[config.mk]
export PLATFORM = ihp-sg13g2
export DESIGN_NAME = bound_add_frame_ctrl
export DESIGN_NICKNAME = d
export VERILOG_FILES = /design/src/rtl/bound_add_pkg.sv /design/src/rtl/frame_geom_chk.sv /design/src/rtl/bound_add_frame_ctrl.sv
export SDC_FILE = /design/constraint.sdc
export NUM_CORES = 1
export LEC_CHECK = 0
export BUFFER_PORTS_ARGS = -buffer_cell sg13g2_buf_2
export CAP_MARGIN = 20
export CORE_AREA = 20 20 137 140
export CTS_CLUSTER_DIAMETER = 200
export DETAILED_ROUTE_END_ITERATION = 8
export DIE_AREA = 0 0 157 160
export HOLD_SLACK_MARGIN = 0.12
export PLACE_DENSITY = 0.79
export SETUP_SLACK_MARGIN = 0.2
export SKIP_LAST_GASP = 1
export SYNTH_ARGS = -nofsm -noshare
export SYNTH_HDL_FRONTEND = slang
export SYNTH_HIERARCHICAL = 1
export SYNTH_SLANG_ARGS = --single-unit
[constraint.sdc]
create_clock -name clk -period 4.1 [get_ports clk]
set_clock_uncertainty 0.15 [all_clocks]
set_input_delay 0.615 -clock clk [delete_from_list [all_inputs] [get_ports clk]]
set_output_delay 0.615 -clock clk [all_outputs]
set_load 0.01 [all_outputs]
[src/rtl/bound_add_pkg.sv]
// Shared definitions for the boundary-add frame control path: FSM states,
// default counter widths and host counter widths.
package bound_add_pkg;

    typedef enum logic [1:0] {
        IDLE  = 2'd0,
        ARM   = 2'd1,
        PASS  = 2'd2,
        DRAIN = 2'd3
    } state_t;

    localparam int CW_DEF      = 12;
    localparam int TW_DEF      = 17;
    localparam int FRAME_CNT_W = 16;
    localparam int DROP_CNT_W  = 8;

endpackage

[src/rtl/frame_geom_chk.sv]
// Per-frame geometry checker: counts pixels per line and lines per frame and
// flags any deviation from IW x IH. Flags are sticky until the next clear.
module frame_geom_chk
    import bound_add_pkg::*;
#(
    parameter int IW = 640,
    parameter int IH = 480,
    parameter int CW = CW_DEF
) (
    input  logic clk,
    input  logic rst,
    input  logic din_hsync,
    input  logic hs_fall,
    input  logic vs_fall,
    input  logic clear,
    output logic err_pix,
    output logic err_line
);

    localparam logic [CW-1:0] CNT_MAX = '1;
    localparam logic [CW-1:0] IW_C    = CW'(IW);
    localparam logic [CW-1:0] IH_C    = CW'(IH);

    logic [CW-1:0] pix_reg;
    logic [CW-1:0] line_reg;
    logic          err_pix_reg;
    logic          err_line_reg;
    logic [CW-1:0] pix_inc;
    logic [CW-1:0] line_inc;
    logic [CW-1:0] line_next;

    // Saturating increments; a line ending on the frame's last cycle must be
    // included in the line count checked at vsync fall.
    assign pix_inc   = (pix_reg == CNT_MAX) ? pix_reg : pix_reg + CW'(1);
    assign line_inc  = (line_reg == CNT_MAX) ? line_reg : line_reg + CW'(1);
    assign line_next = hs_fall ? line_inc : line_reg;

    // Pixel/line counting with sticky mismatch flags.
    always_ff @(posedge clk or posedge rst) begin
        if (rst) begin
            pix_reg      <= '0;
            line_reg     <= '0;
            err_pix_reg  <= 1'b0;
            err_line_reg <= 1'b0;
        end else if (clear) begin
            pix_reg      <= '0;
            line_reg     <= '0;
            err_pix_reg  <= 1'b0;
            err_line_reg <= 1'b0;
        end else begin
            if (hs_fall) begin
                if (pix_reg != IW_C) begin
                    err_pix_reg <= 1'b1;
                end
                line_reg <= line_inc;
                pix_reg  <= '0;
            end else if (din_hsync) begin
                pix_reg <= pix_inc;
            end
            if (vs_fall && (line_next != IH_C)) begin
                err_line_reg <= 1'b1;
            end
        end
    end

    assign err_pix  = err_pix_reg;
    assign err_line = err_line_reg;

endmodule

[src/rtl/bound_add_frame_ctrl.sv]
// Frame-level sequencer ahead of the boundary-add pipeline: admits whole
// frames only, keeps a new frame out until the previous one has drained,
// and reports per-frame status plus admitted/dropped frame counters.
module bound_add_frame_ctrl
    import bound_add_pkg::*;
#(
    parameter int DW            = 8,
    parameter int IW            = 640,
    parameter int IH            = 480,
    parameter int CW            = CW_DEF,
    parameter int DRAIN_TIMEOUT = 65536,
    parameter int TW            = TW_DEF
) (
    input  logic                   clk,
    input  logic                   rst,
    input  logic                   cfg_en,
    input  logic                   din_vsync,
    input  logic                   din_hsync,
    input  logic [DW-1:0]          din,
    output logic                   pipe_vsync,
    output logic                   pipe_hsync,
    output logic [DW-1:0]          pipe_din,
    input  logic                   pipe_out_vsync,
    output logic                   busy,
    output logic                   frame_done,
    output logic                   frame_ok,
    output logic                   err_pix,
    output logic                   err_line,
    output logic                   err_timeout,
    output logic [FRAME_CNT_W-1:0] frame_cnt,
    output logic [DROP_CNT_W-1:0]  drop_cnt
);

    localparam logic [TW-1:0] TIMER_LAST = TW'(DRAIN_TIMEOUT - 1);

    state_t                 state_reg;
    logic                   vs_d_reg;
    logic                   hs_d_reg;
    logic                   pipe_vsync_reg;
    logic                   pipe_hsync_reg;
    logic [DW-1:0]          pipe_din_reg;
    logic                   seen_out_reg;
    logic [TW-1:0]          timer_reg;
    logic                   err_timeout_reg;
    logic                   frame_done_reg;
    logic                   frame_ok_reg;
    logic [FRAME_CNT_W-1:0] frame_cnt_reg;
    logic [DROP_CNT_W-1:0]  drop_cnt_reg;

    logic vs_rise;
    logic vs_fall;
    logic hs_fall;
    logic in_pass;
    logic admit;
    logic fwd;
    logic timeout_hit;
    logic drain_done;

    assign vs_rise = din_vsync & ~vs_d_reg;
    assign vs_fall = ~din_vsync & vs_d_reg;
    assign hs_fall = ~din_hsync & hs_d_reg;

    assign in_pass     = (state_reg == PASS);
    assign admit       = (state_reg == ARM) & vs_rise & ~pipe_out_vsync;
    assign fwd         = in_pass | admit;
    assign timeout_hit = (timer_reg == TIMER_LAST);
    assign drain_done  = (seen_out_reg & ~pipe_out_vsync) | timeout_hit;

    // One-cycle-delayed sync copies used for edge detection.
    always_ff @(posedge clk or posedge rst) begin
        if (rst) begin
            vs_d_reg <= 1'b0;
            hs_d_reg <= 1'b0;
        end else begin
            vs_d_reg <= din_vsync;
            hs_d_reg <= din_hsync;
        end
    end

    // Gated forwarding into the pipeline: exactly one cycle of latency.
    always_ff @(posedge clk or posedge rst) begin
        if (rst) begin
            pipe_vsync_reg <= 1'b0;
            pipe_hsync_reg <= 1'b0;
            pipe_din_reg   <= '0;
        end else if (fwd) begin
            pipe_vsync_reg <= din_vsync;
            pipe_hsync_reg <= din_hsync;
            pipe_din_reg   <= din;
        end else begin
            pipe_vsync_reg <= 1'b0;
            pipe_hsync_reg <= 1'b0;
            pipe_din_reg   <= '0;
        end
    end

    // Geometry checks only see activity of the admitted frame.
    frame_geom_chk #(
        .IW (IW),
        .IH (IH),
        .CW (CW)
    ) u_geom (
        .clk       (clk),
        .rst       (rst),
        .din_hsync (din_hsync & in_pass),
        .hs_fall   (hs_fall & in_pass),
        .vs_fall   (vs_fall & in_pass),
        .clear     (admit),
        .err_pix   (err_pix),
        .err_line  (err_line)
    );

    // Frame sequencer: admission, drop counting, drain tracking and status.
    always_ff @(posedge clk or posedge rst) begin
        if (rst) begin
            state_reg       <= IDLE;
            seen_out_reg    <= 1'b0;
            timer_reg       <= '0;
            err_timeout_reg <= 1'b0;
            frame_done_reg  <= 1'b0;
            frame_ok_reg    <= 1'b0;
            frame_cnt_reg   <= '0;
            drop_cnt_reg    <= '0;
        end else begin
            frame_done_reg <= 1'b0;
            frame_ok_reg   <= 1'b0;
            case (state_reg)
                IDLE: begin
                    if (cfg_en && !din_vsync) begin
                        state_reg <= ARM;
                    end
                end
                ARM: begin
                    if (!cfg_en) begin
                        state_reg <= IDLE;
                    end else if (vs_rise) begin
                        if (!pipe_out_vsync) begin
                            state_reg       <= PASS;
                            seen_out_reg    <= 1'b0;
                            timer_reg       <= '0;
                            err_timeout_reg <= 1'b0;
                        end else if (drop_cnt_reg != '1) begin
                            drop_cnt_reg <= drop_cnt_reg + DROP_CNT_W'(1);
                        end
                    end
                end
                PASS: begin
                    if (vs_fall) begin
                        state_reg <= DRAIN;
                    end
                end
                DRAIN: begin
                    if (pipe_out_vsync) begin
                        seen_out_reg <= 1'b1;
                    end
                    if (drain_done) begin
                        frame_done_reg <= 1'b1;
                        frame_ok_reg   <= ~(err_pix | err_line | err_timeout_reg | timeout_hit);
                        if (timeout_hit) begin
                            err_timeout_reg <= 1'b1;
                        end
                        frame_cnt_reg <= frame_cnt_reg + FRAME_CNT_W'(1);
                        state_reg     <= cfg_en ? ARM : IDLE;
                    end else begin
                        timer_reg <= timer_reg + TW'(1);
                    end
                end
                default: state_reg <= IDLE;
            endcase
        end
    end

    assign pipe_vsync  = pipe_vsync_reg;
    assign pipe_hsync  = pipe_hsync_reg;
    assign pipe_din    = pipe_din_reg;
    assign busy        = (state_reg == PASS) | (state_reg == DRAIN);
    assign frame_done  = frame_done_reg;
    assign frame_ok    = frame_ok_reg;
    assign err_timeout = err_timeout_reg;
    assign frame_cnt   = frame_cnt_reg;
    assign drop_cnt    = drop_cnt_reg;

endmodule

# Yosys cells after proc, flatten, opt, wreduce, memory -nomap -nowiden
# Cells that the tools add are included.
[totals]
ff_bits = 85
in_bits = 14
out_inout_bits = 40
wordCells = 120
[op_classes]
add_sub_neg = 5
n_eq_ne = 21
n_mux = 40
bitwise_logic = 20
n_reduce_logical = 17
[ops]
columns = ["op", "count"]
rows = [
  ["$mux W12", 7],
  ["$mux W17", 4],
  ["$pmux W17 S2", 1],
  ["$add A12 B1 Y12 const B", 2],
  ["$eq A12 B12 Y1 const B", 2],
  ["$reduce_and A5 Y1", 4],
  ["$mux W1", 18],
  ["$ne A2 B2 Y1 const B", 9],
  ["$add A17 B1 Y17 const B", 1],
  ["$eq A17 B16 Y1 const B", 1],
  ["$add A16 B1 Y16 const B", 1],
  ["$mux W2", 6],
  ["$ne A12 B10 Y1 const B", 1],
  ["$ne A12 B9 Y1 const B", 1],
  ["$and A1 B1 Y1", 9],
  ["$add A8 B1 Y8 const B", 1],
  ["$mux W8", 1],
  ["$ne A8 B8 Y1 const B", 1],
  ["$pmux W2 S4", 1],
  ["$reduce_bool A2 Y1", 4],
  ["$ne A3 B3 Y1 const B", 2],
  ["$or A1 B1 Y1", 6],
  ["$reduce_and A2 Y1", 3],
  ["$reduce_and A6 Y1", 1],
  ["9 further kinds", 16],
]

# Longest topological paths before layout
# Gate-level depths: netlist of run 1.
[logic_depth]
depth_word = 8
depth_mapped = 8
depth_no_buf = 8

# Modules after synthesis
# The synthesis of run 1 kept the hierarchy.
[by_module_without_submodules]
columns = ["mod", "instances", "cells_each", "area_each_um2", "seq_area_each_um2"]
rows = [
  ["bound_add_frame_ctrl", 1, 261, 4889.7, 2890.3],
  ["frame_geom_chk", 1, 152, 2483.9, 1273.7],
]

# Worst setup path after synthesis of run 1
# No wires, ideal clock.
[synth_path]
path_type = "input port to flip-flop"
startpoint = "input din_hsync"
endpoint = "register u_geom.line_reg[8]"
setup_time_ns = 0.116
t_arrival_ns = 1.728
required_time_ns = 3.834
path_slack_ns = 2.106
path_stages = 6
n_path_buf = 0
path_cell_list = "nor4_1 -> nand3_1 -> nor2_2 -> nand3_1 -> mux2_1 -> and2_1"
[synth_via]
elab_chain_cells = 5
[synth_rtl]
columns = ["item", "line", "text"]
rows = [
  ["start, declared", "bound_add_frame_ctrl.sv:18", "input logic din_hsync,"],
  ["$not A1 Y1", "bound_add_frame_ctrl.sv:61", "assign hs_fall = ~din_hsync & hs_d_reg;"],
  ["$and A1 B1 Y1", "bound_add_frame_ctrl.sv:61", ""],
  ["$and A1 B1 Y1", "bound_add_frame_ctrl.sv:106", ".hs_fall (hs_fall & in_pass),"],
  ["$mux W12 (2 in a row)", "n/a", ""],
  ["end signal, assigned", "frame_geom_chk.sv:55", "line_reg <= line_inc;"],
  ["end, declared", "frame_geom_chk.sv:25", "logic [CW-1:0] line_reg;"],
]
# No other way between the ends.
# A chain may end at the register's enable or synchronous reset.

# Worst setup path in the final report of run 1
# Same ends and word-level chain as after synthesis.

==> results of run 1 <==
critical path: cells and delay by family:
family | cells | cell delay, ps
buffers and inverters | 1 | 70
multiplexers | 1 | 150
AND/OR/NAND/NOR | 5 | 1290
metal layers:
metal   vias up  global-route usage, %
Metal3       54                  10.36
Metal4        0                      0
Metal5        -                      0
Metal1     1689                      -
Metal2     1447                  17.84
where the power goes:
group	switching, mW	total [mW]	internal, mW
sequential	0.0431	1.26	1.22
clock	0.215	0.518	0.302
combinational	0.0984	0.167	0.0684
metrics by stage:
stage / std cells / utilization, % / setup WS (ps) / cell area (um^2) / hold WS (ps)
floorplan: 413 / - / 2092 / 7374 / 107.0
global placement: 478 / 58.06 / 1908 / 7936 / 116.6
detailed placement: 478 / 58.06 / 1795 / 7936 / 117.0
CTS: 506 / 61.37 / 2063 / 8388 / 126.6
global route: 506 / 61.37 / 1848 / 8388 / 132.2
finish: 506 / 61.37 / 2033 / 8388 / 126.4
layout by cell type (no fill, tap or decap), drive strengths merged, types with 5 or more instances in the layout:
| cell | count |
|---|---|
| and3 | 10 |
| inv | 27 |
| nand2 | 33 |
| nor2 | 36 |
| dfrbpq | 85 |
| xor2 | 8 |
| nor4 | 7 |
| nand2b | 6 |
| xnor2 | 21 |
| nand3 | 18 |
| buf | 91 |
| a21oi | 31 |
| o21ai | 32 |
| and4 | 10 |
| nor3 | 19 |
| and2 | 19 |
| nor2b | 19 |
| a21o | 5 |
| nand4 | 13 |
cells by family (layout without fill, tap and decap cells):
logic type	count (synthesis)	after routing
buffers and inverters	25	118
and+or+nand+nor	196	196
xor gates and xnor gates	29	29
AOI/OAI and AO/OA	74	74
muxes	4	4
DFF	85	85
final cells by class:
cell class | count | area [um^2] | area share [%]
flip-flops and latches | 85 | 4164 | 49.64
multi-input cells | 303 | 3052 | 36.38
repair buffers | 74 | 633.2 | 7.549
clock buffers | 17 | 391.9 | 4.672
inverters | 16 | 87.09 | 1.038
clock inverters | 11 | 59.88 | 0.7138
worst paths after layout:
path | start | end | slack [ps]
max reg2reg | state_reg[1] | u_geom/line_reg[8] | 2100
min | timer_reg[16] | timer_reg[16] | 130
min reg2reg | timer_reg[16] | timer_reg[16] | 130
max in group asynchronous | rst | frame_cnt[11] | 2630
min in group asynchronous | rst | timer_reg[3] | 420
max | din_hsync | u_geom/line_reg[8] | 2030
==> flow_summary.json, run 1 <==
{
  "cp-end-kind": "register",
  "io_buffer_count": 53,
  "rsz0062_at_grt": "no",
  "grt_max_degree": 17,
  "worstSkewPairLatency_ps": 340,
  "grt_pass1_wl_um": 19940,
  "wl_metal2_um": 6822,
  "min_path_type": "register to register",
  "path_class": "primary input to register",
  "die_w_um": 157,
  "ys_warn_count": 4,
  "vdd_ir_drop_max_mv": 2.930,
  "min_period_over_period_pct": 50.42,
  "r2r_cells": 7,
  "synth_xor_area_share_pct": 5.709,
  "largest_reg_flops": 17,
  "avgRoutedWirePerCell_um": 24.14,
  "finalSetupTns_ps": 0,
  "worstSetupStartpointType": "primary input",
  "min_path_cells": 1,
  "clockBufferDepth": 2,
  "maxCapViolations": 0,
  "syn_area_per_cell_um2": 17.85,
  "max_slew_margin_pct": 74.75,
  "power_density_nw_per_um2": 232.3,
  "ys_seq_area_share_pct": 56.47,
  "slew_viol_final": 0,
  "die_y_um": 160,
  "fillCellCount": 676,
  "globalRouteTotalUtil_pct": 6.861,
  "vias": 3190,
  "cp_max_fo": 8,
  "post-cts-setup-buffers": 0,
  "area_growth_syn_to_layout_pct": 13.75,
  "yosys.area_share.simple_pct": 24.88,
  "wl_metal4_um": 232,
  "taps": 0,
  "cp_common_cell": "nand3_1",
  "numCtsBuffers": 17,
  "top_layer_used": "Metal4",
  "synthFlopType": "dfrbpq_1",
  "grt_pass1_vias": 3133,
  "hold_viol_final": 0,
  "vias_per_cell": 6.304,
  "overflow": 0,
  "cts_resized": 0,
  "htree_levels": 4,
  "yosys.area.top_type": "dfrbpq_1",
  "dpl.hpwl_um": 9080,
  "failed_checks": "fanout limit",
  "p_leak_nw": 380.4,
  "finalSetupViolCount": 0,
  "drt-pass1-iter-count": 4,
  "core_area_um2": 13670,
  "slowest_stage": "nor4_1",
  "drc_errors": 0,
  "drive_gt1_share_pct": 15.61,
  "netlist_instances": 413,
  "synth_comb_area_leader": "simple AND/OR/NAND/NOR gates",
  "tightest_slew_ps": 633.1,
  "period_minus_slack_ps": 2067,
  "ys_ff_latch": 85,
  "muxShareOfSynthArea_pct": 0.9843,
  "synth_top_cell_area_share_pct": 56.47,
  "yosys.cell_types.count": 30,
  "arrival_ps": 2140,
  "cts_sinks": 85,
  "metal3WireLength_um": 5159,
  "synth_common_cells": "85 x dfrbpq_1, 33 x nand2_1, 33 x nor2_1",
  "root_buffer": "buf_4",
  "fin_nets": 511,
  "n_antenna_cell": 0,
  "floorplan.rows": 31,
  "gp_congestion": 0.4778,
  "drv_fanout": 1,
  "die_area_um2": 25120,
  "syn_area_um2": 7374,
  "outcome": "finished, violations left",
  "antenna_left": 0,
  "cts_tree": "built",
  "timing.fmax_mhz": 483.7,
  "crit_chain": "buf_2, nor4_1, nand3_1, nor2_2, nand3_1, mux2_1, and2_1",
  "postCtsHoldBufs": 0,
  "drtIter0Drc": 245,
  "synth_area_leaders": "dfrbpq_1 56%, xnor2_1 4.1%, o21ai_1 3.9%",
  "power.total_mw": 1.949,
  "syn_nets": 427,
  "io_pins": 54,
  "wirelength_um": 12210,
  "critPathMaxStageDelay_ps": 520,
  "synth_compound_area_share_pct": 9.816,
  "antenna_found_initial": 0,
  "clkSlewWorstSetupHoldPaths_ps": 40,
  "initial_core_util_pct": 53.95,
  "yosysMostFrequentCell": "dfrbpq_1",
  "crit_required_ps": 4170
}
Power figures use the tool's default switching activity.
==> inputs of run 2 (changes only) <==
--- a/config.mk
+++ b/config.mk
@@ -5,14 +5,15 @@
 export SDC_FILE = /design/constraint.sdc
 export NUM_CORES = 1
 export LEC_CHECK = 0
+export ABC_AREA = 1
 export BUFFER_PORTS_ARGS = -buffer_cell sg13g2_buf_2
 export CAP_MARGIN = 20
-export CORE_AREA = 20 20 137 140
+export CORE_AREA = 20 20 142 145
 export CTS_CLUSTER_DIAMETER = 200
 export DETAILED_ROUTE_END_ITERATION = 8
-export DIE_AREA = 0 0 157 160
+export DIE_AREA = 0 0 162 165
 export HOLD_SLACK_MARGIN = 0.12
-export PLACE_DENSITY = 0.79
+export PLACE_DENSITY = 0.78
 export SETUP_SLACK_MARGIN = 0.2
 export SKIP_LAST_GASP = 1
 export SYNTH_ARGS = -nofsm -noshare
==> constraint.sdc (replaced) <==
create_clock -name clk -period 2.07 [get_ports clk]
set_clock_uncertainty 0.15 [all_clocks]
set_input_delay 0.3105 -clock clk [delete_from_list [all_inputs] [get_ports clk]]
set_output_delay 0.3105 -clock clk [all_outputs]
set_load 0.01 [all_outputs]
==> run 2 against run 1 <==
The run still ends with fanout limit unresolved. Sequential power increased by 120%. Combinational power increased to 4.8 times the previous value. Clock power increased by 99%. Non-clock buffer count increased by 72. Sequential share of layout area decreased by 7.4 points. Critical path depth increased by 5. Cell count increased by 36%. Count of clock-buffer cells in the layout unchanged. First-iteration DRC count decreased by 31%. Die area increased by 6.4%. Area after synthesis increased by 8.9%. Register-to-register slack got worse by 2000 ps.
==> flow_summary.json, run 2 <==
{
  "outcome": "finished, violations left",
  "failed_checks": "fanout limit",
  "globalRouteTotalUtil_pct": 7.608,
  "fin_nets": 694,
  "pre_cts_slack_ps": 70.42,
  "finalSetupTns_ps": 0,
  "slew_viol_final": 0,
  "crit_required_ps": 2140,
  "crit_chain": "nand3_1, nor3_2, nand4_1, nor3_2, nand4_1, nor3_2, nand4_1, buf_2, buf_1, buf_1, nand3_1, nand2_1",
  "multi_input_area_um2": 3491,
  "area_growth_syn_to_layout_pct": 22.89,
  "io_pins": 54,
  "syn_nets": 543,
  "worstSkewPairLatency_ps": 340,
  "p_leak_nw": 371.4,
  "register_area_um2": 4171,
  "grt_pass1_wl_um": 23460,
  "path_delay_family": "simple AND/OR/NAND/NOR gates",
  "p_clk_share_pct": 22.5,
  "switchingPower_mw": 1.041,
  "worstSetupStartpointType": "register",
  "synth_top_cell_area_share_pct": 51.85,
  "yosys.area.top_type": "dfrbpq_1",
  "gp_congestion": 0.5173,
  "wl_metal4_um": 627,
  "largest_reg_flops": 17,
  "floorplan.rows": 32,
  "cp_max_fo": 6,
  "syn_area_per_cell_um2": 15.18,
  "pwr-share-seq_pct": 59.9,
  "hold_viol_final": 0,
  "arrival_ps": 2010,
  "yosys.cell_types.count": 26,
  "yosysMostFrequentCell": "nand2_1",
  "numCtsBuffers": 17,
  "critical_path_buf_inv_count": 3,
  "hold_ws_ps": 139.6,
  "slowest_stage": "dfrbpq_2",
  "ys_ff_latch": 85,
  "tightest_slew_ps": 275.7,
  "synthFlopType": "dfrbpq_1",
  "synth_xor_area_share_pct": 4.700,
  "synth_area_leaders": "dfrbpq_1 52%, nand2_1 8.9%, nand3_1 7.9%",
  "netlist_instances": 529,
  "yosys.area_share.simple_pct": 33.76,
  "max_slew_margin_pct": 89.01,
  "fillCellCount": 678,
  "synth_common_cells": "99 x nand2_1, 85 x dfrbpq_1, 70 x nand3_1",
  "mostFrequentLayoutCell": "nand2_1",
  "rsz0062_at_grt": "yes",
  "muxShareOfSynthArea_pct": 0,
  "timing.fmax_mhz": 514.7,
  "core_area_um2": 14690,
  "grt_pass1_vias": 3749,
  "grt_max_degree": 17,
  "finalSetupViolCount": 0,
  "synth_comb_area_leader": "simple AND/OR/NAND/NOR gates",
  "htree_levels": 4,
  "setup_ws_ps": 127.1,
  "combPwrFrac_pct": 17.6,
  "dpl.cell_count": 609,
  "avgRoutedWirePerCell_um": 22.34,
  "antenna_found_initial": 0,
  "clkSlewWorstSetupHoldPaths_ps": 40,
  "syn_area_um2": 8031,
  "clockBufferDepth": 2,
  "ys_warn_count": 4,
  "cts_tree": "built",
  "wirelength_um": 15390,
  "top_layer_used": "Metal4",
  "vias": 4095,
  "path_class": "register to register",
  "drv_fanout": 1,
  "cp-end-kind": "register",
  "antenna_left": 0,
  "min_period_over_period_pct": 93.86,
  "drive_gt1_share_pct": 21.19,
  "dpl.hpwl_um": 10930,
  "io_buffer_count": 53,
  "cts_sinks": 85,
  "vdd_ir_drop_max_mv": 6.172,
  "final_cells": 689,
  "period_minus_slack_ps": 1943,
  "metal3WireLength_um": 6057,
  "overflow": 0,
  "taps": 0,
  "intPower_mw": 3.553,
  "die_y_um": 165,
  "maxCapViolations": 0,
  "drc_errors": 0,
  "initial_core_util_pct": 54.67,
  "drt-pass1-iter-count": 4,
  "netSwitchingFraction_pct": 22.65,
  "n_antenna_cell": 0,
  "ys_seq_area_share_pct": 51.85,
  "die_w_um": 162,
  "power_density_nw_per_um2": 465.6,
  "wl_metal2_um": 8709,
  "layout_common_cells": "91 x nand2_1, 81 x dfrbpq_1, 73 x inv_1, 70 x nand3_1, 66 x buf_1",
  "vias_per_cell": 5.943,
  "synth_compound_area_share_pct": 3.570,
  "min_path_type": "primary input to asynchronous set/reset pin",
  "power.total_mw": 4.594,
  "root_buffer": "buf_4",
  "drtIter0Drc": 170,
  "critPathMaxStageDelay_ps": 210,
  "die_area_um2": 26730
}
[run 2: cell types whose count changed in the layout (fill, tap and decap cells not counted), moves of 9 or more]
cell | before | now
nand2_2 | 0 | 32
nand3_1 | 18 | 70
and4_1 | 10 | 0
and3_1 | 10 | 1
dlygate4sd3_1 | 0 | 12
nand2_1 | 33 | 91
inv_1 | 27 | 73
o21ai_1 | 32 | 9
and2_1 | 19 | 1
buf_1 | 21 | 66
[run 2: area by class of cell]
cell class                 count  share of cell area [%]
sequential                    85                   42.27
multi-input combinational    367                   35.37
timing repair buffer         146                   14.29
clock buffer                  17                   3.971
inverter                      63                   3.493
clock inverter                11                  0.6067
[run 2: stage by stage]
step                area, um^2  utilization, %
global route              9869           67.18
detailed placement        8667           59.00
CTS                       9409           64.06
global placement          8667           59.00
finish                    9869           67.18
floorplan                 8031               -
[run 2: power groups by stage]
stage               clock [mW]  sequential (mW)  combinational [mW]
global route              1.12             2.77               0.890
floorplan                    0             2.75               0.425
finish                    1.03             2.75               0.809
detailed placement           0             2.77               0.675
global placement             0             2.75               0.648
CTS                       1.05             2.74               0.698
[run 2: worst reg2reg max path, stage by stage (launching register included)]
cell and delay (ps):
dfrbpq_2 210, nand3_1 120, nor3_2 130, nand4_1 190
nor3_2 150, nand4_1 200, nor3_2 140, nand4_1 160
buf_2 150, buf_1 70, buf_1 60, nand3_1 40
nand2_1 60
[run 2: layer usage]
layer	up-vias	track usage (%)
Metal5	-	0
Metal4	0	0
Metal3	122	10.82
Metal2	1875	20.96
Metal1	2098	-
[run 2: logic make-up (layout without fill, tap and decap cells)]
logic type	count (synthesis)	count (layout)
flip-flops	85	85
buffers and inverters	77	237
AND/OR/NAND/NOR	310	310
AO/OA/AOI/OAI	31	31
XOR/XNOR	26	26
[run 2: worst paths after layout]
path	startpoint	endpoint	slack, ps	depth (start not counted)
max	timer_reg[1]	frame_cnt[15]	130	12
min	rst	u_geom/pix_reg[5]	140	2
max reg2reg	timer_reg[1]	frame_cnt[15]	130	12
min reg2reg	timer_reg[3]	timer_reg[3]	150	2
max in group asynchronous	rst	timer_reg[5]	1080	4
min in group clk	timer_reg[3]	timer_reg[3]	150	2
[run 2: timing repair]
item / 4_1_cts / 5_1_grt
resized for setup: 13 / 40
pin swaps: 8 / 28
cloned: 0 / 0
hold buffers: 12 / 1
setup endpoints to repair: 36 / 50
hold endpoints to repair: 14 / 1
setup buffers: 6 / 33
==> inputs of run 3 (changes only) <==
--- a/config.mk
+++ b/config.mk
@@ -8,10 +8,10 @@
 export ABC_AREA = 1
 export BUFFER_PORTS_ARGS = -buffer_cell sg13g2_buf_2
 export CAP_MARGIN = 20
-export CORE_AREA = 20 20 142 145
+export CORE_AREA = 20 20 124 167
 export CTS_CLUSTER_DIAMETER = 200
 export DETAILED_ROUTE_END_ITERATION = 8
-export DIE_AREA = 0 0 162 165
+export DIE_AREA = 0 0 144 187
 export HOLD_SLACK_MARGIN = 0.12
 export PLACE_DENSITY = 0.78
 export SETUP_SLACK_MARGIN = 0.2
==> run 3 against run 2 <==
Register-to-register slack got worse by 160 ps. Wire length rose by 5.3%. The run ends with fanout limit, setup timing unresolved. Combinational power rose by 1%. Highest routed layer is now Metal5. Critical endpoint is now timer_reg[10]. Total power rose by 14%. Via count rose by 0.90%. Cell count rose by 0.87%. Worst hold slack improved by 11 ps.
==> flow_summary.json, run 3 (synthesized netlist as in run 2, its figures left out) <==
{
  "outcome": "finished, violations left",
  "failed_checks": "fanout limit, setup timing",
  "arrival_ps": 2120,
  "n_antenna_cell": 0,
  "drt-pass1-iter-count": 4,
  "intPower_mw": 4.123,
  "grt_util_metal2_pct": 22.90,
  "tightest_slew_ps": 306.7,
  "crit_required_ps": 2090,
  "drtIter0Drc": 297,
  "grt_util_metal3_pct": 10.50,
  "p_clk_share_pct": 32.2,
  "r2r_setup_slack_ps": -30,
  "clockBufferDepth": 2,
  "vias_per_cell": 5.945,
  "io_buffer_count": 53,
  "overflow": 0,
  "grt_pass1_wl_um": 24650,
  "taps": 0,
  "max_slew_margin_pct": 87.77,
  "fin_nets": 700,
  "cts_sinks": 85,
  "largest_reg_flops": 17,
  "crit_end": "timer_reg[10]",
  "min_period_over_period_pct": 101.7,
  "drc_errors": 0,
  "min_path_cells": 1,
  "combPwrFrac_pct": 15.6,
  "rsz0062_at_grt": "yes",
  "finalSetupViolCount": 1,
  "core_area_um2": 14890,
  "io_pins": 54,
  "netSwitchingFraction_pct": 21.55,
  "pre_cts_slack_ps": 45.57,
  "wirelength_um": 16210,
  "reg2reg_from": "timer_reg[1]",
  "crit_start": "timer_reg[1]",
  "maxCapViolations": 0,
  "antenna_left": 0,
  "switchingPower_mw": 1.132,
  "r2r_cells": 18,
  "final_cells": 695,
  "drv_fanout": 1,
  "cp_max_fo": 3,
  "grt.busiest_layer": "Metal2",
  "cp-end-kind": "register",
  "timing.fmax_mhz": 475.2,
  "pwr-share-seq_pct": 52.3,
  "mostFrequentLayoutCell": "dfrbpq_1",
  "die_area_um2": 26930,
  "initial_core_util_pct": 53.92,
  "antenna_found_initial": 0,
  "die_w_um": 144,
  "slew_viol_final": 0,
  "grtUsagemetal4_pct": 0.1785,
  "die_y_um": 187,
  "power_density_nw_per_um2": 508.4,
  "hold_ws_ps": 150.9,
  "p_leak_nw": 364.0,
  "vias": 4132,
  "layout_common_cells": "80 x dfrbpq_1, 71 x inv_1, 71 x nand2_1, 71 x buf_1, 70 x nand3_1",
  "period_minus_slack_ps": 2104,
  "htree_levels": 4,
  "numCtsBuffers": 17,
  "timing.rr.end": "timer_reg[10]",
  "dpl.cell_count": 611,
  "area_growth_syn_to_layout_pct": 28.72,
  "gp_congestion": 0.5282,
  "root_buffer": "buf_8",
  "hold_viol_final": 0,
  "drive_gt1_share_pct": 24.32,
  "clkSlewWorstSetupHoldPaths_ps": 30,
  "grt_max_degree": 17,
  "grt_pass1_vias": 3927,
  "dpl.hpwl_um": 11110,
  "path_class": "register to register",
  "setup_ws_ps": -34.16,
  "globalRouteTotalUtil_pct": 7.915,
  "avgRoutedWirePerCell_um": 23.33,
  "vdd_ir_drop_max_mv": 10.44,
  "finalSetupTns_ps": -34.16,
  "min_path_type": "register to register",
  "worstSkewPairLatency_ps": 290,
  "cts_tree": "built",
  "worstSetupStartpointType": "register",
  "floorplan.rows": 38
}
[run 3: final cells by class]
class / instances / area [um^2]
Sequential cell: 85 / 4173
Clock buffer: 17 / 749.3
Timing Repair Buffer: 152 / 1441
Multi-Input combinational cell: 367 / 3562
Clock inverter: 11 / 59.88
Fill cell: 673 / 4556
Inverter: 63 / 352.0
[run 3: power groups by stage]
| stage | Clock (mW) | Combinational [mW] | Sequential [mW] |
|---|---|---|---|
| floorplan | 0 | 0.425 | 2.75 |
| global placement | 0 | 0.682 | 2.75 |
| detailed placement | 0 | 0.704 | 2.75 |
| CTS | 1.71 | 0.742 | 2.74 |
| global route | 1.77 | 0.904 | 2.77 |
| finish | 1.69 | 0.818 | 2.75 |
[run 3: worst min path at each step]
stage | to | start
after CTS | timer_reg[3] | timer_reg[3]
after global routing | drop_cnt[5] | drop_cnt[5]
after global placement | drop_cnt[5] | drop_cnt[5]
final | drop_cnt[5] | drop_cnt[5]
after floorplan | timer_reg[3] | timer_reg[3]
after detailed placement | timer_reg[3] | timer_reg[3]
[run 3: critical path, cell delays in order (launching register included)]
cell and delay (ps):
dfrbpq_2 200, nand3_1 150, nor3_2 110, nand4_1 190
nor3_2 140, buf_1 110, buf_1 70, buf_1 60
buf_1 70, buf_1 80, buf_1 70, buf_1 70
buf_1 70, buf_1 70, buf_2 80, inv_2 30
nand2b_1 50, nand4_1 150, nand2_1 70
[run 3: metal layers]
metal | part of all wire, % | routed length, um | vias to the layer above
Metal3 | 35 | 5734 | 172
Metal2 | 59 | 9546 | 1838
Metal4 | 5.6 | 916 | 4
Metal5 | 0.099 | 16 | -
Metal1 | - | - | 2118
[run 3: metrics by stage]
| stage | cell area [um^2] | power, mW | utilization [%] |
|---|---|---|---|
| 2_1_floorplan | 8031 | 3.175 | - |
| 3_3_place_gp | 8736 | 3.428 | 58.66 |
| 3_5_place_dp | 8736 | 3.458 | 58.66 |
| 4_1_cts | 9927 | 5.187 | 66.65 |
| 5_1_grt | 10340 | 5.444 | 69.41 |
| 6_report | 10340 | 5.255 | 69.41 |
[run 3: what timing repair did]
item	4_1_cts	5_1_grt
hold endpoints to repair	13	0
hold buffers	12	0
gates cloned	0	0
pin swaps	8	25
setup buffers	20	24
resized for setup	13	55
setup endpoints to repair	26	50
